<file path="src/rtl/echo_delay_line.sv">
// echo_delay_line: stereo echo over an external single-port RAM, out = sat(dry + (delayed >>> decay_shift)).
// Define ECHO_FEEDBACK_EN to write the mixed sample back into the RAM (repeating echo); default writes the dry sample.
module echo_delay_line #(
  parameter int W      = 16,
  parameter int ADDR_W = 15
) (
  input  logic                clk,
  input  logic                rst,
  input  logic                in_valid,
  output logic                in_ready,
  input  logic [W-1:0]        left_in,
  input  logic [W-1:0]        right_in,
  input  logic [ADDR_W-1:0]   delay_len,
  input  logic [3:0]          decay_shift,
  output logic                out_valid,
  output logic [W-1:0]        left_out,
  output logic [W-1:0]        right_out,
  output logic [ADDR_W:0]     mem_addr,
  output logic [W-1:0]        mem_wdata,
  input  logic [W-1:0]        mem_rdata,
  output logic                mem_we
);
  localparam logic [2:0] IDLE = 3'd0, RDL = 3'd1, RDR = 3'd2, CAPR = 3'd3,
                         WRL  = 3'd4, WRR = 3'd5, OUTS = 3'd6;

  logic [2:0]               state_q, state_d;
  logic                     in_ready_q, in_ready_d, out_valid_q, out_valid_d;
  logic signed [W-1:0]      dry_l_q, dry_l_d, dry_r_q, dry_r_d;
  logic signed [W-1:0]      d_l_q, d_l_d, d_r_q, d_r_d;
  logic signed [W-1:0]      left_out_q, left_out_d, right_out_q, right_out_d;
  logic [ADDR_W-1:0]        dlen_q, dlen_d, wr_ptr_q, wr_ptr_d, fill_q, fill_d;
  logic [3:0]               shift_q, shift_d;
  logic [ADDR_W:0]          mem_addr_q, mem_addr_d;
  logic [W-1:0]             mem_wdata_q, mem_wdata_d;
  logic                     accept, heard;
  logic [ADDR_W-1:0]        rd_ptr;
  logic signed [W-1:0]      mix_l, mix_r, wb_l, wb_r;

  function automatic logic signed [W-1:0] mix(input logic signed [W-1:0] dry,
                                              input logic signed [W-1:0] d,
                                              input logic en, input logic [3:0] sh);
    logic signed [W-1:0] wet;
    logic signed [W:0]   s;
    wet = d >>> sh;
    if (!en) wet = '0;
    s = dry + wet;
    return (s[W] != s[W-1]) ? {s[W], {(W-1){~s[W]}}} : s[W-1:0];
  endfunction

  assign accept = in_valid & in_ready_q;
  assign rd_ptr = wr_ptr_q - dlen_q;
  // Stale RAM (before this many samples were written since reset) must stay silent.
  assign heard  = (dlen_q != '0) && (fill_q >= dlen_q);
  assign mix_l  = mix(dry_l_q, d_l_q, heard, shift_q);
  assign mix_r  = mix(dry_r_q, d_r_q, heard, shift_q);
`ifdef ECHO_FEEDBACK_EN
  assign wb_l = mix_l;
  assign wb_r = mix_r;
`else
  assign wb_l = dry_l_q;
  assign wb_r = dry_r_q;
`endif

  always_comb begin
    state_d     = (state_q == IDLE) ? (accept ? RDL : IDLE) : (state_q == OUTS) ? IDLE : state_q + 3'd1;
    in_ready_d  = (state_d == IDLE);
    dry_l_d     = accept ? left_in : dry_l_q;
    dry_r_d     = accept ? right_in : dry_r_q;
    dlen_d      = accept ? delay_len : dlen_q;
    shift_d     = accept ? decay_shift : shift_q;
    d_l_d       = (state_q == RDR) ? mem_rdata : d_l_q;
    d_r_d       = (state_q == CAPR) ? mem_rdata : d_r_q;
    out_valid_d = (state_q == OUTS);
    left_out_d  = (state_q == OUTS) ? mix_l : left_out_q;
    right_out_d = (state_q == OUTS) ? mix_r : right_out_q;
    wr_ptr_d    = (state_q == OUTS) ? wr_ptr_q + 1'b1 : wr_ptr_q;
    fill_d      = (state_q == OUTS && fill_q != '1) ? fill_q + 1'b1 : fill_q;
    mem_addr_d  = (state_q == RDL) ? {rd_ptr, 1'b0} :
                  (state_q == RDR) ? {rd_ptr, 1'b1} :
                  (state_q == WRL) ? {wr_ptr_q, 1'b0} :
                  (state_q == WRR) ? {wr_ptr_q, 1'b1} : mem_addr_q;
    mem_wdata_d = (state_q == WRL) ? wb_l : (state_q == WRR) ? wb_r : mem_wdata_q;
  end

  always_ff @(posedge clk or posedge rst)
    if (rst) begin
      state_q     <= IDLE;
      in_ready_q  <= 1'b0;
      out_valid_q <= 1'b0;
      dry_l_q     <= '0;
      dry_r_q     <= '0;
      d_l_q       <= '0;
      d_r_q       <= '0;
      dlen_q      <= '0;
      shift_q     <= '0;
      left_out_q  <= '0;
      right_out_q <= '0;
      wr_ptr_q    <= '0;
      fill_q      <= '0;
      mem_addr_q  <= '0;
      mem_wdata_q <= '0;
    end else begin
      state_q     <= state_d;
      in_ready_q  <= in_ready_d;
      out_valid_q <= out_valid_d;
      dry_l_q     <= dry_l_d;
      dry_r_q     <= dry_r_d;
      d_l_q       <= d_l_d;
      d_r_q       <= d_r_d;
      dlen_q      <= dlen_d;
      shift_q     <= shift_d;
      left_out_q  <= left_out_d;
      right_out_q <= right_out_d;
      wr_ptr_q    <= wr_ptr_d;
      fill_q      <= fill_d;
      mem_addr_q  <= mem_addr_d;
      mem_wdata_q <= mem_wdata_d;
    end

  assign in_ready  = in_ready_q;
  assign out_valid = out_valid_q;
  assign left_out  = left_out_q;
  assign right_out = right_out_q;
  assign mem_addr  = mem_addr_d;
  assign mem_wdata = mem_wdata_d;
  assign mem_we    = (state_q == WRL) || (state_q == WRR);
endmodule
</file>
<file path="config.mk">
export PLATFORM = ihp-sg13g2
export DESIGN_NAME = echo_delay_line
export DESIGN_NICKNAME = d
export VERILOG_FILES = /design/src/rtl/echo_delay_line.sv
export SDC_FILE = /design/constraint.sdc
export NUM_CORES = 1
export LEC_CHECK = 0
export ABC_AREA = 1
export BUFFER_PORTS_ARGS = -buffer_cell sg13g2_buf_2
export CAP_MARGIN = 25
export CORE_MARGIN = 35
export CORE_UTILIZATION = 40
export DETAILED_ROUTE_END_ITERATION = 16
export SYNTH_ARGS = -nofsm -noshare
export SYNTH_HDL_FRONTEND = slang
export SYNTH_SLANG_ARGS = --single-unit
</file>
<file path="constraint.sdc">
create_clock -name clk -period 4.1 [get_ports clk]
set_clock_uncertainty 0.2 [all_clocks]
set_input_delay 0.615 -clock clk [delete_from_list [all_inputs] [get_ports clk]]
set_output_delay 0.615 -clock clk [all_outputs]
set_load 0.01 [all_outputs]
</file>
== Yosys cells after proc, flatten, opt, wreduce, memory -nomap -nowiden ==
Cells that the tools add are included.

* Logic and storage cells: 55
* Register bits: 182
* Output and inout bits: 67
* Bits of input ports: 70

* Reduce and logical (&&, ||, !) cells: 6
* $lt $le $gt $ge: 1
* Mux-type cells: 13
* Add/sub/neg operators: 6
* Shifts and indexed selects: 2
* Eq/ne operators: 9
* Bitwise logic cells: 3

{| class="wikitable"
|+ Operator list
! kind !! number
|-
| 16-bit two-way mux || 10
|-
| 16-bit by 16-bit adder with 17-bit output || 2
|-
| 16-bit by 4-bit >>> shifter with 16-bit output || 2
|-
| 15-bit by 1-bit adder with 15-bit output (second input constant) || 2
|-
| 15-bit greater-or-equal comparator || 1
|-
| 15-bit != test (second input constant) || 1
|-
| 15-bit nonzero test || 1
|-
| 15-bit subtractor || 1
|-
| 3-bit equality test (second input constant) || 3
|-
| 3-bit by 2-bit equality test with 1-bit output (second input constant) || 2
|-
| 3-bit zero test || 2
|-
| 3-bit two-way mux || 2
|-
| 3-bit by 1-bit adder with 3-bit output (second input constant) || 1
|-
| 3-bit by 1-bit equality test with 1-bit output (second input constant) || 1
|-
| 1-bit logical AND || 2
|-
| 1-bit != test || 2
|-
| 1-bit inverter || 2
|-
| 1-bit AND || 1
|-
| 1-bit logical OR || 1
|-
| 1-bit two-way mux || 1
|}

== Logic depth before layout (Yosys ltp) ==
Gate-level depths: netlist of the first run.

* Depth in word-level cells: 6
* Depth in mapped cells: 36

== Worst setup path after synthesis of the first run ==
No wires, ideal clock.

* Path kind: reg2out
* Start: reg wr_ptr_q[1]
* End: out mem_addr[15]
* Data arrival time: 2.111 ns
* Cell stages (with the launch flop): 27
* Path slack: 1.174 ns
* Cells stage by stage: dfrbpq_1 buf_1 xor2_1 nor2_1 a21oi_1 nor2_1 a21oi_1 nor2_1 a21oi_1 a21oi_1 nand2_1 nand3_1 nand2_1 inv_1 a21oi_1 inv_1 a21oi_1 nor2_1 nor2_1 a21oi_1 a21oi_1 nor2b_1 nor2b_1 o21ai_1 xnor2_1 nand2_1 o21ai_1

* Longest elaborated chain between the ends: 3

{| class="wikitable"
|+ RTL lines
! item !! line !! source
|-
| start: declaration || 31 || <nowiki>logic [ADDR_W-1:0] dlen_q, dlen_d, wr_ptr_q, wr_ptr_d, fill_q, fill_d;</nowiki>
|-
| start signal: assignment || 114 || <nowiki>wr_ptr_q <= wr_ptr_d;</nowiki>
|-
| 15-bit subtractor * || 51 || <nowiki>assign rd_ptr = wr_ptr_q - dlen_q;</nowiki>
|-
| 16-bit two-way mux || 79 || <nowiki>(state_q == RDR) ? {rd_ptr, 1'b1} :</nowiki>
|-
| 16-bit two-way mux * || 78 || <nowiki>mem_addr_d = (state_q == RDL) ? {rd_ptr, 1'b0} :</nowiki>
|-
| end: declaration || 18 || <nowiki>output logic [ADDR_W:0] mem_addr,</nowiki>
|}

Mark *: on every way between the ends. The rest lies on a longest branch, timed or not.

== Worst setup path after layout of the first run ==
Ends and elaborated chain as after synthesis.

==> metrics, run 1 <==
crit path capture type primary output; Reg2Reg Launch Point shift_q[0]; Ports 137; synthesized area 19700 um^2; Worst Slack Setup Final about 0.41 ns; fillers 2948; ANT cells 0; peak supply drop 12.1 mV; first-pass GRT wire length between 60000 and 70000 um; Inserted Clock Buffers a little under 50; NumNets Final around 1.7k; r2r endpoint right_out[3]; Synth area leaders dfrbpq_1 (45%), nand2_1 (10%), nor2_1 (6.7%), a21oi_1 (6.2%), o21ai_1 (5.7%); cell mode on critical path a21oi_1; Metal4 usage 0.00193; Post-CTS Setup Bufs 0; Final ANT Viol Nets 0; Final Max Tran Viols 0; CTS tree done; pin slew with the least headroom to its limit around 0.46 ns; Synth area leader dfrbpq_1; register area share after synthesis 0.453; Synth Net Count approximately 1.5k; Metal2 GRT Util 0.162; worst hold start d_l_q[11]; chip height 292 um; hold crit path type reg2reg; clock slew at the register clock pins of the worst setup and hold paths approximately 0.030 ns; CP max FO 6; RSZ-0062 raised after global routing false; RePlAce Congestion 0.511; cts repair resizes 0; Chip Width between 200 and 300 um; Req. time, crit path around 3.3 ns; Final min period approximately 3.7 ns; post-route setup TNS 0 ns; max-cap check violation count 0; # setup viols final 0; synthesized area per cell between 10 and 15 um^2; pins over their fanout limit 1; CTS root buf buf_8; Synth top area share 0.453; critical path class reg2out; H-tree depth 5; Synth Flop Type dfrbpq_1; # port buffers 136; achievable frequency approximately 0.27 GHz; period utilization 0.899; most frequent cells in the layout nand2_1 (278), nor2_1 (182), dfrbpq_1 (182), buf_2 (138), a21oi_1 (135); hold buffers post-CTS 0; slowest stage delay, CP 0.24 ns; Total Routing Usage GR 0.0687; commonest non-fill, non-tap cell in the layout nand2_1; worst hold stages 2; core box area ~48000 um^2; P_leak ~1700 nW; Crit. Startpoint wr_ptr_q[1]; Final Util 0.469; Fin. Hold Viols 0; pwr dens between 300 and 400 nW/um^2; status finished with violations; initial antenna violation count 0; violated checks fanout limit; worst skew pair latency between 0.3 and 0.4 ns; DRT iter0 DRCs 398; Worst R2R Path Depth 30; Area Growth Syn to Fin 13.7%; multi-input logic area a little over 9000 um^2; layout cell share with drive strength beyond 1 0.157; Routed WL between 40000 and 50000 um; reg-to-reg slack, setup ~0.45 ns; slowest CP cell dfrbpq_1; Rel. slew slack 0.817; DRC 0; WHS Endpoint d_l_q[11]; total area of sequential cells 8920 um^2; Synth cell types 37; clock sinks around 180; Initial DRT Pass Iterations 4; number of cell rows 57; GR Overflow Total 0; largest net degree at the start of global routing 17; busiest metal layer after global routing Metal2; Synth Warn # 1; flops & latches, synth between 150 and 200; clk buf depth 3; die area about 85000 um^2; grt Metal3 use 0.115; vias per cell around 6; CP Launch Type register; Arr. time, crit path 2.87 ns; Post-DP HPWL between 30000 and 40000 um; Initial Util 0.412; Well Taps 0; DR WL/cell between 20 and 30 um; vias in the first global route slightly above 10k; Gate Count Post-Synth 1404; Setup WS pre-CTS between 0.5 and 0.6 ns; via count between 9k and 10k
==> cells in the mapped netlist, types with 3 or more instances <==
master    number
a21oi_1      135
and3_1         3
nor2b_1       51
nand2_2       28
nor4_1         4
buf_2          6
nor3_1         9
nand3_1       59
o21ai_1      123
nand2_1      278
nor2_1       182
inv_2         12
inv_4          3
nand4_1        4
buf_4          7
nand2b_1      28
buf_8         13
buf_1         40
and2_1         3
mux2_1        13
a22oi_1       27
buf_16         3
a21oi_2       14
dfrbpq_1     182
a21o_1         4
nor2_2         3
xor2_1        13
xnor2_1       38
inv_1        107
nor2b_2        5
==> worst max-delay path, delay by kind of cell (launching register included) <==
family          cells  cell delay (ns)
xor+xnor            2             0.24
compound gates     10             1.03
buf+inv             3             0.23
flops               1             0.24
simple gates       11             0.76
==> per-stage QoR <==
step | cells | total power [mW] | hold WS (ns) | instance area [um^2]
floorplan | 1404 | 5.70 | 0.0679 | 19700
global placement | 1581 | 6.60 | 0.0804 | 20800
detailed placement | 1581 | 6.64 | 0.0822 | 20800
CTS | 1640 | 8.41 | 0.0908 | 22400
global route | 1640 | 8.89 | 0.100 | 22400
finish | 1640 | 8.36 | 0.0889 | 22400
==> cells by family after synthesis <==
logic type	after synthesis	share of synthesized area
AO/OA/AOI/OAI	304	0.147
XOR/XNOR	51	0.0376
buffers and inverters	193	0.0824
flip-flops	182	0.453
multiplexers	13	0.0120
AND/OR/NAND/NOR	661	0.268
==> metal layers <==
metal | vias up | wire (um)
Metal5 | - | 0
Metal4 | 0 | 1230
Metal3 | 177 | 20700
Metal2 | 4483 | 23000
Metal1 | 5152 | -
==> power by group <==
part	internal, mW	switching, mW
Sequential	3.42	0.352
Combinational	1.08	1.75
Clock	1.17	0.586
==> sequential cells by signal (all words and copies together), names as in the netlist <==
register and count:
shift_q 4, right_out 16, fill_q 15, mem_addr_q 16, in_ready 1, dry_l_q 16, mem_wdata_q 16, wr_ptr_q 15
left_out 16, dlen_q 15, out_valid 1, d_r_q 16, state_q 3, dry_r_q 16, d_l_q 16
==> how the worst max path moves through the flow <==
stage                   endpoint  slack (ns)  depth (start not counted)
floorplan           mem_addr[15]        1.17                         26
global placement    right_out[1]        0.63                         30
detailed placement  right_out[0]        0.52                         30
CTS                 mem_addr[15]        0.36                         26
global route        mem_addr[15]       0.009                         26
finish              mem_addr[15]        0.41                         26
==> cell type report <==
type | instances | area share
Clock buffer | 49 | 0.0671
Clock inverter | 10 | 0.00243
Inverter | 123 | 0.0322
Multi-Input combinational cell | 1029 | 0.409
Sequential cell | 182 | 0.398
Timing Repair Buffer | 247 | 0.0912
Note: power is estimated with default switching activity, not from simulation.
==> run 2, diff against run 1 <==
--- a/config.mk
+++ b/config.mk
@@ -6,11 +6,11 @@
 export NUM_CORES = 1
 export LEC_CHECK = 0
 export ABC_AREA = 1
-export BUFFER_PORTS_ARGS = -buffer_cell sg13g2_buf_2
 export CAP_MARGIN = 25
 export CORE_MARGIN = 35
 export CORE_UTILIZATION = 40
 export DETAILED_ROUTE_END_ITERATION = 16
+export DONT_BUFFER_PORTS = 1
 export SYNTH_ARGS = -nofsm -noshare
 export SYNTH_HDL_FRONTEND = slang
 export SYNTH_SLANG_ARGS = --single-unit
==> run 2 against run 1 <==
The run still ends with fanout limit unresolved. Non-clock buffer count down 134. Count of clock-buffer cells in the layout unchanged. Design area shrank 5.4%. Clock power is essentially flat. Utilization decreased by 2.6 points. Flip-flop and latch count stayed put. First-iteration DRC count is 18% higher. Critical endpoint unchanged. Largest cell class unchanged. Largest power group unchanged.
==> metrics, run 2 (synthesis gave the netlist of run 1 again) <==
Post-CTS Setup Bufs 0 (unchanged); largest net degree at the start of global routing 17 (unchanged); Int Pwr 5.45 mW (-3.7%); CP Launch Type register; clock slew at the register clock pins of the worst setup and hold paths 0.03 ns (about the same); die area 85200 um^2 (unchanged); Ports 137 (unchanged); Gate power share 0.308 (-0.031); violated checks fanout limit; layout cell share with drive strength beyond 1 0.0803 (-0.0764); Final ANT Viol Nets 0 (unchanged); slowest stage delay, CP 0.24 ns (about the same); RSZ-0062 raised after global routing false; first-pass GRT wire length 67400 um (-1.9%); Metal4 Wirelength 891 um (-27%); Chip Width 292 um (unchanged); crit path capture type primary output; Routed WL 44700 um (-0.42%); via count 9419 (-4.0%); # port buffers 0 (-100%); cts repair resizes 0 (unchanged); cell mode on critical path a21oi_1; clock sinks 182 (unchanged); CP max FO 6 (unchanged); Post-DP HPWL 36400 um (-0.77%); Worst R2R Path Depth 28 (-6.7%); core box area 47800 um^2 (unchanged); H-tree depth 5 (unchanged); period utilization 0.898 (-0.00179); pwr dens 382 nW/um^2 (+2.5%); NumNets Final 1568 (-7.9%); CTS root buf buf_8; Total Routing Usage GR 0.0683 (-0.000332); DR WL/cell 29.7 um (+8.4%); r2r endpoint right_out[1]; Metal3 routed WL 20800 um (+0.41%); Area Growth Syn to Fin 7.51%; P_leak 1770 nW (+4.3%); Post-Layout Cell Count 1506 (-8.2%); Initial Util 0.412 (unchanged); CTS tree done; most frequent cells in the layout nand2_1 (278), nor2_1 (182), dfrbpq_1 (182), a21oi_1 (135), o21ai_1 (123); RePlAce Congestion 0.513 (+0.41%); hold buffers post-CTS 0 (unchanged); status finished with violations; pins over their fanout limit 1 (unchanged); placed insts 1447 (-8.5%); WP buf/inv 2 (-1); slowest CP cell dfrbpq_1; commonest non-fill, non-tap cell in the layout nand2_1; Reg power frac 0.475 (+0.023); chip height 292 um (unchanged); WP depth 25 (-3.8%); sw frac 0.327 (+0.00491); critical path class reg2out; Crit. Startpoint wr_ptr_q[1]; Reg2Reg Launch Point shift_q[1]; Inserted Clock Buffers 49 (unchanged); Final min period 3.68 ns (-0.00732 ns); clk buf depth 3 (unchanged); Initial DRT Pass Iterations 4 (unchanged); Final Max Tran Viols 0 (unchanged); pin slew with the least headroom to its limit 0.370 ns (-0.0897 ns); vias in the first global route 9610 (-4.9%); peak supply drop 21.3 mV (+76%); DRC 0 (unchanged); Well Taps 0 (unchanged); top sig layer Metal4; clock group share of total power 0.216 (+0.006); Arr. time, crit path 2.87 ns (about the same); achievable frequency 0.272 GHz (+0.20%); worst skew pair latency 0.37 ns (about the same); hold crit path type reg2reg; reg-to-reg slack, setup 0.61 ns (+0.16 ns); DRT iter0 DRCs 471 (+18%); max-cap check violation count 0 (unchanged); GR Overflow Total 0 (unchanged); ANT cells 0 (unchanged); Switch Pwr 2.65 mW (-1.6%); # setup viols final 0 (unchanged); Design Power 8.10 mW (-3.0%); post-route setup TNS 0 ns (unchanged); Fin. Hold Viols 0 (unchanged); number of cell rows 57 (unchanged); vias per cell 6.25 (+4.5%); Req. time, crit path 3.28 ns (about the same); Worst setup endpoint mem_addr[15]; Rel. slew slack 0.852 (+0.0358); DRT Metal2 WL 23100 um (+0.26%); initial antenna violation count 2 (+2); CP top delay family compound AO/OA/AOI/OAI gates
[run 2: final cells by class]
class	instances	area, um^2
Sequential cell	182	8920
Multi-Input combinational cell	1029	9160
Clock buffer	49	1500
Timing Repair Buffer	113	824
Fill cell	2949	26600
Clock inverter	10	54.4
Inverter	123	722
[run 2: worst min-delay path by stage]
| stage | start | end | depth (start not counted) |
|---|---|---|---|
| floorplan | d_l_q[11] | d_l_q[11] | 2 |
| global placement | d_r_q[14] | d_r_q[14] | 2 |
| detailed placement | fill_q[1] | fill_q[1] | 1 |
| CTS | d_l_q[11] | d_l_q[11] | 2 |
| global route | fill_q[3] | fill_q[3] | 1 |
| finish | fill_q[1] | fill_q[1] | 1 |
[run 2: worst reg2reg max path: cells and delay by family (launching register included)]
kind,cells,stage delay (ns)
compound gates,5,0.47
flops,1,0.22
buf+inv,4,0.81
simple gates,19,1.66
[run 2: routing by layer]
| layer | track usage | vias up |
|---|---|---|
| Metal1 | - | 4886 |
| Metal2 | 0.161 | 4377 |
| Metal3 | 0.116 | 156 |
| Metal4 | 0 | 0 |
| Metal5 | 0 | - |
[run 2: power by group through the flow]
stage | logic [mW] | clock network (mW) | registers [mW]
after floorplan | 2.02 | 0 | 3.68
after global placement | 2.46 | 0 | 3.89
after detailed placement | 2.49 | 0 | 3.89
after CTS | 2.51 | 1.77 | 3.88
after global routing | 2.83 | 1.84 | 3.93
final | 2.50 | 1.75 | 3.85
[run 2: per-stage QoR]
step                      area (um^2)  setup slack [ns]  hold slack (ns)   util
after floorplan                 19700              1.17           0.0679      -
after global routing            21200            0.0295            0.103  0.443
after detailed placement        19600             0.669           0.0871  0.411
after CTS                       21200             0.394           0.0962  0.443
final                           21200             0.419           0.0909  0.443
after global placement          19600             0.751           0.0821  0.411
==> run 3, diff against run 2 <==
--- a/config.mk
+++ b/config.mk
@@ -8,9 +8,11 @@
 export ABC_AREA = 1
 export CAP_MARGIN = 25
 export CORE_MARGIN = 35
-export CORE_UTILIZATION = 40
+export CORE_UTILIZATION = 55
 export DETAILED_ROUTE_END_ITERATION = 16
 export DONT_BUFFER_PORTS = 1
+export PLACE_DENSITY = 0.76
+export SKIP_LAST_GASP = 1
 export SYNTH_ARGS = -nofsm -noshare
 export SYNTH_HDL_FRONTEND = slang
 export SYNTH_SLANG_ARGS = --single-unit
==> run 3 against run 2 <==
The run still ends with fanout limit unresolved. Non-clock buffer count down 3. Setup slack got worse by 0.051 ns. Via count is 1.4% lower. Critical path depth rose by 7. Power fell by 0.97%. Combinational power decreased by 2%. Clock power about the same. Global-route usage rose by 1.1 points. Fmax down 1.4%. Count of clock-buffer cells in the layout is the same. Sequential power hardly changed. Wire length shrank 8.0%. Highest routed layer is now Metal5.
==> metrics, run 3 (synthesis gave the netlist of run 1 again) <==
hold crit path type reg2reg; first-pass GRT wire length 63900 um (-5.2%); clk buf depth 3 (unchanged); pin slew with the least headroom to its limit 0.414 ns (+0.0440 ns); worst skew pair latency 0.38 ns (about the same); Post-CTS Setup Bufs 0 (unchanged); Reg power frac 0.478 (+0.003); status finished with violations; CTS root buf buf_8; violated checks fanout limit; Routed WL 41200 um (-8.0%); Setup WS pre-CTS 0.394 ns (-0.275 ns); GR Overflow Total 0 (unchanged); Initial DRT Pass Iterations 4 (unchanged); Well Taps 0 (unchanged); Post-DP HPWL 33600 um (-7.7%); commonest non-fill, non-tap cell in the layout nand2_1; vias per cell 6.18 (-1.2%); peak supply drop 6.96 mV (-67%); crit path capture type register; chip height 259 um (-11%); Switch Pwr 2.57 mW (-2.9%); clock sinks 182 (unchanged); RSZ-0062 raised after global routing false; post-route setup TNS 0 ns (unchanged); pwr dens 379 nW/um^2 (-0.88%); ANT cells 0 (unchanged); period utilization 0.910 (+0.0125); CP top delay family simple AND/OR/NAND/NOR gates; WP buf/inv 6 (+4); RePlAce Congestion 0.522 (+1.8%); Reg2Reg Launch Point shift_q[0]; CTS tree done; P_leak 985 nW (-44%); initial antenna violation count 0 (-2); Final Max Tran Viols 0 (unchanged); achievable frequency 0.268 GHz (-1.4%); clock group share of total power 0.216 (about the same); max-cap check violation count 0 (unchanged); Design Power 8.02 mW (-0.97%); clock slew at the register clock pins of the worst setup and hold paths 0.03 ns (about the same); DRT iter0 DRCs 488 (+3.6%); largest net degree at the start of global routing 17 (unchanged); Area Growth Syn to Fin 7.41% (about the same); Initial Util 0.562 (+0.150); Rel. slew slack 0.835 (-0.0176); NumNets Final 1565 (-0.19%); Ports 137 (unchanged); slowest CP cell dfrbpq_1; Int Pwr 5.45 mW (about the same); cell mode on critical path nand3_1; Inserted Clock Buffers 49 (unchanged); most frequent cells in the layout nand2_1 (278), nor2_1 (182), dfrbpq_1 (182), a21oi_1 (135), o21ai_1 (123); worst hold start d_r_q[0]; # setup viols final 0 (unchanged); Final ANT Viol Nets 0 (unchanged); number of cell rows 49 (-14%); via count 9288 (-1.4%); Gate power share 0.306 (-0.002); Chip Width 259 um (-11%); slowest stage delay, CP 0.24 ns (about the same); DR WL/cell 27.4 um (-7.8%); Post-Layout Cell Count 1503 (-0.20%); # port buffers 0 (unchanged); core box area 35000 um^2 (-27%); critical path class reg2reg; placed insts 1444 (-0.21%); Fin. Hold Viols 0 (unchanged); layout cell share with drive strength beyond 1 0.0812 (+0.000826); vias in the first global route 9400 (-2.2%); Worst Slack Setup Final 0.368 ns (-0.0512 ns); CP Launch Type register; Final min period 3.73 ns (+0.0512 ns); DRC 0 (unchanged); Req. time, crit path 4.14 ns (+0.86 ns); sw frac 0.320 (-0.00624); Crit. Startpoint shift_q[0]; CP max FO 8 (+2); H-tree depth 5 (unchanged); pins over their fanout limit 1 (unchanged); die area 67200 um^2 (-21%); Arr. time, crit path 3.77 ns (+0.90 ns); Total Routing Usage GR 0.0797 (+0.0114)
-- run 3: changes by cell type in the layout (fill, tap and decap cells not counted) --
cell   before  now
buf_1     111  107
buf_2       2    3
-- run 3: power groups by stage --
stage	sequential (mW)	clock (mW)	combinational (mW)
finish	3.84	1.73	2.45
global placement	3.86	0	2.38
global route	3.91	1.82	2.78
detailed placement	3.87	0	2.44
CTS	3.86	1.74	2.46
floorplan	3.68	0	2.02
-- run 3: layer usage --
layer	global-route usage	up-vias	routed length, um
Metal1	-	4866	-
Metal2	0.190	4252	21000
Metal3	0.133	168	19100
Metal4	0.000687	2	1120
Metal5	0	-	23
-- run 3: what timing repair did --
action	4_1_cts	5_1_grt
setup endpoints to repair	0	8
gates resized for setup	0	1
hold buffers	0	0
-- run 3: area by class of cell --
type                            instances  area, um^2
Clock inverter                         10        54.4
Inverter                              123         722
Fill cell                            1898       13900
Multi-Input combinational cell       1029        9160
Timing Repair Buffer                  110         804
Sequential cell                       182        8920
Clock buffer                           49        1500
-- run 3: path summary, 6_finish.rpt --
check                           endpoint  slack [ns]  cells past startpoint
max                         right_out[1]        0.37                     32
min                             d_r_q[0]        0.09                      2
max reg2reg                 right_out[1]        0.37                     32
min reg2reg                     d_r_q[0]        0.09                      2
max in group asynchronous  mem_addr_q[5]        2.40                      6
min in group asynchronous   right_out[0]        0.21                      1
-- run 3: worst reg2reg max path, delay by kind of cell (launching register included) --
family                 cells  stage delay (ns)
AOI/OAI and AO/OA          6             0.46
buffers and inverters      6             0.89
DFF                        1             0.24
and+or+nand+nor           20             1.83
-- run 3: per-stage QoR --
stage / hold WS (ns) / instance area, um^2 / utilization
finish: 0.0881 / 21200 / 0.604
floorplan: 0.0679 / 19700 / -
global route: 0.0980 / 21200 / 0.604
global placement: 0.0778 / 19600 / 0.560
CTS: 0.0900 / 21200 / 0.604
detailed placement: 0.0810 / 19600 / 0.560
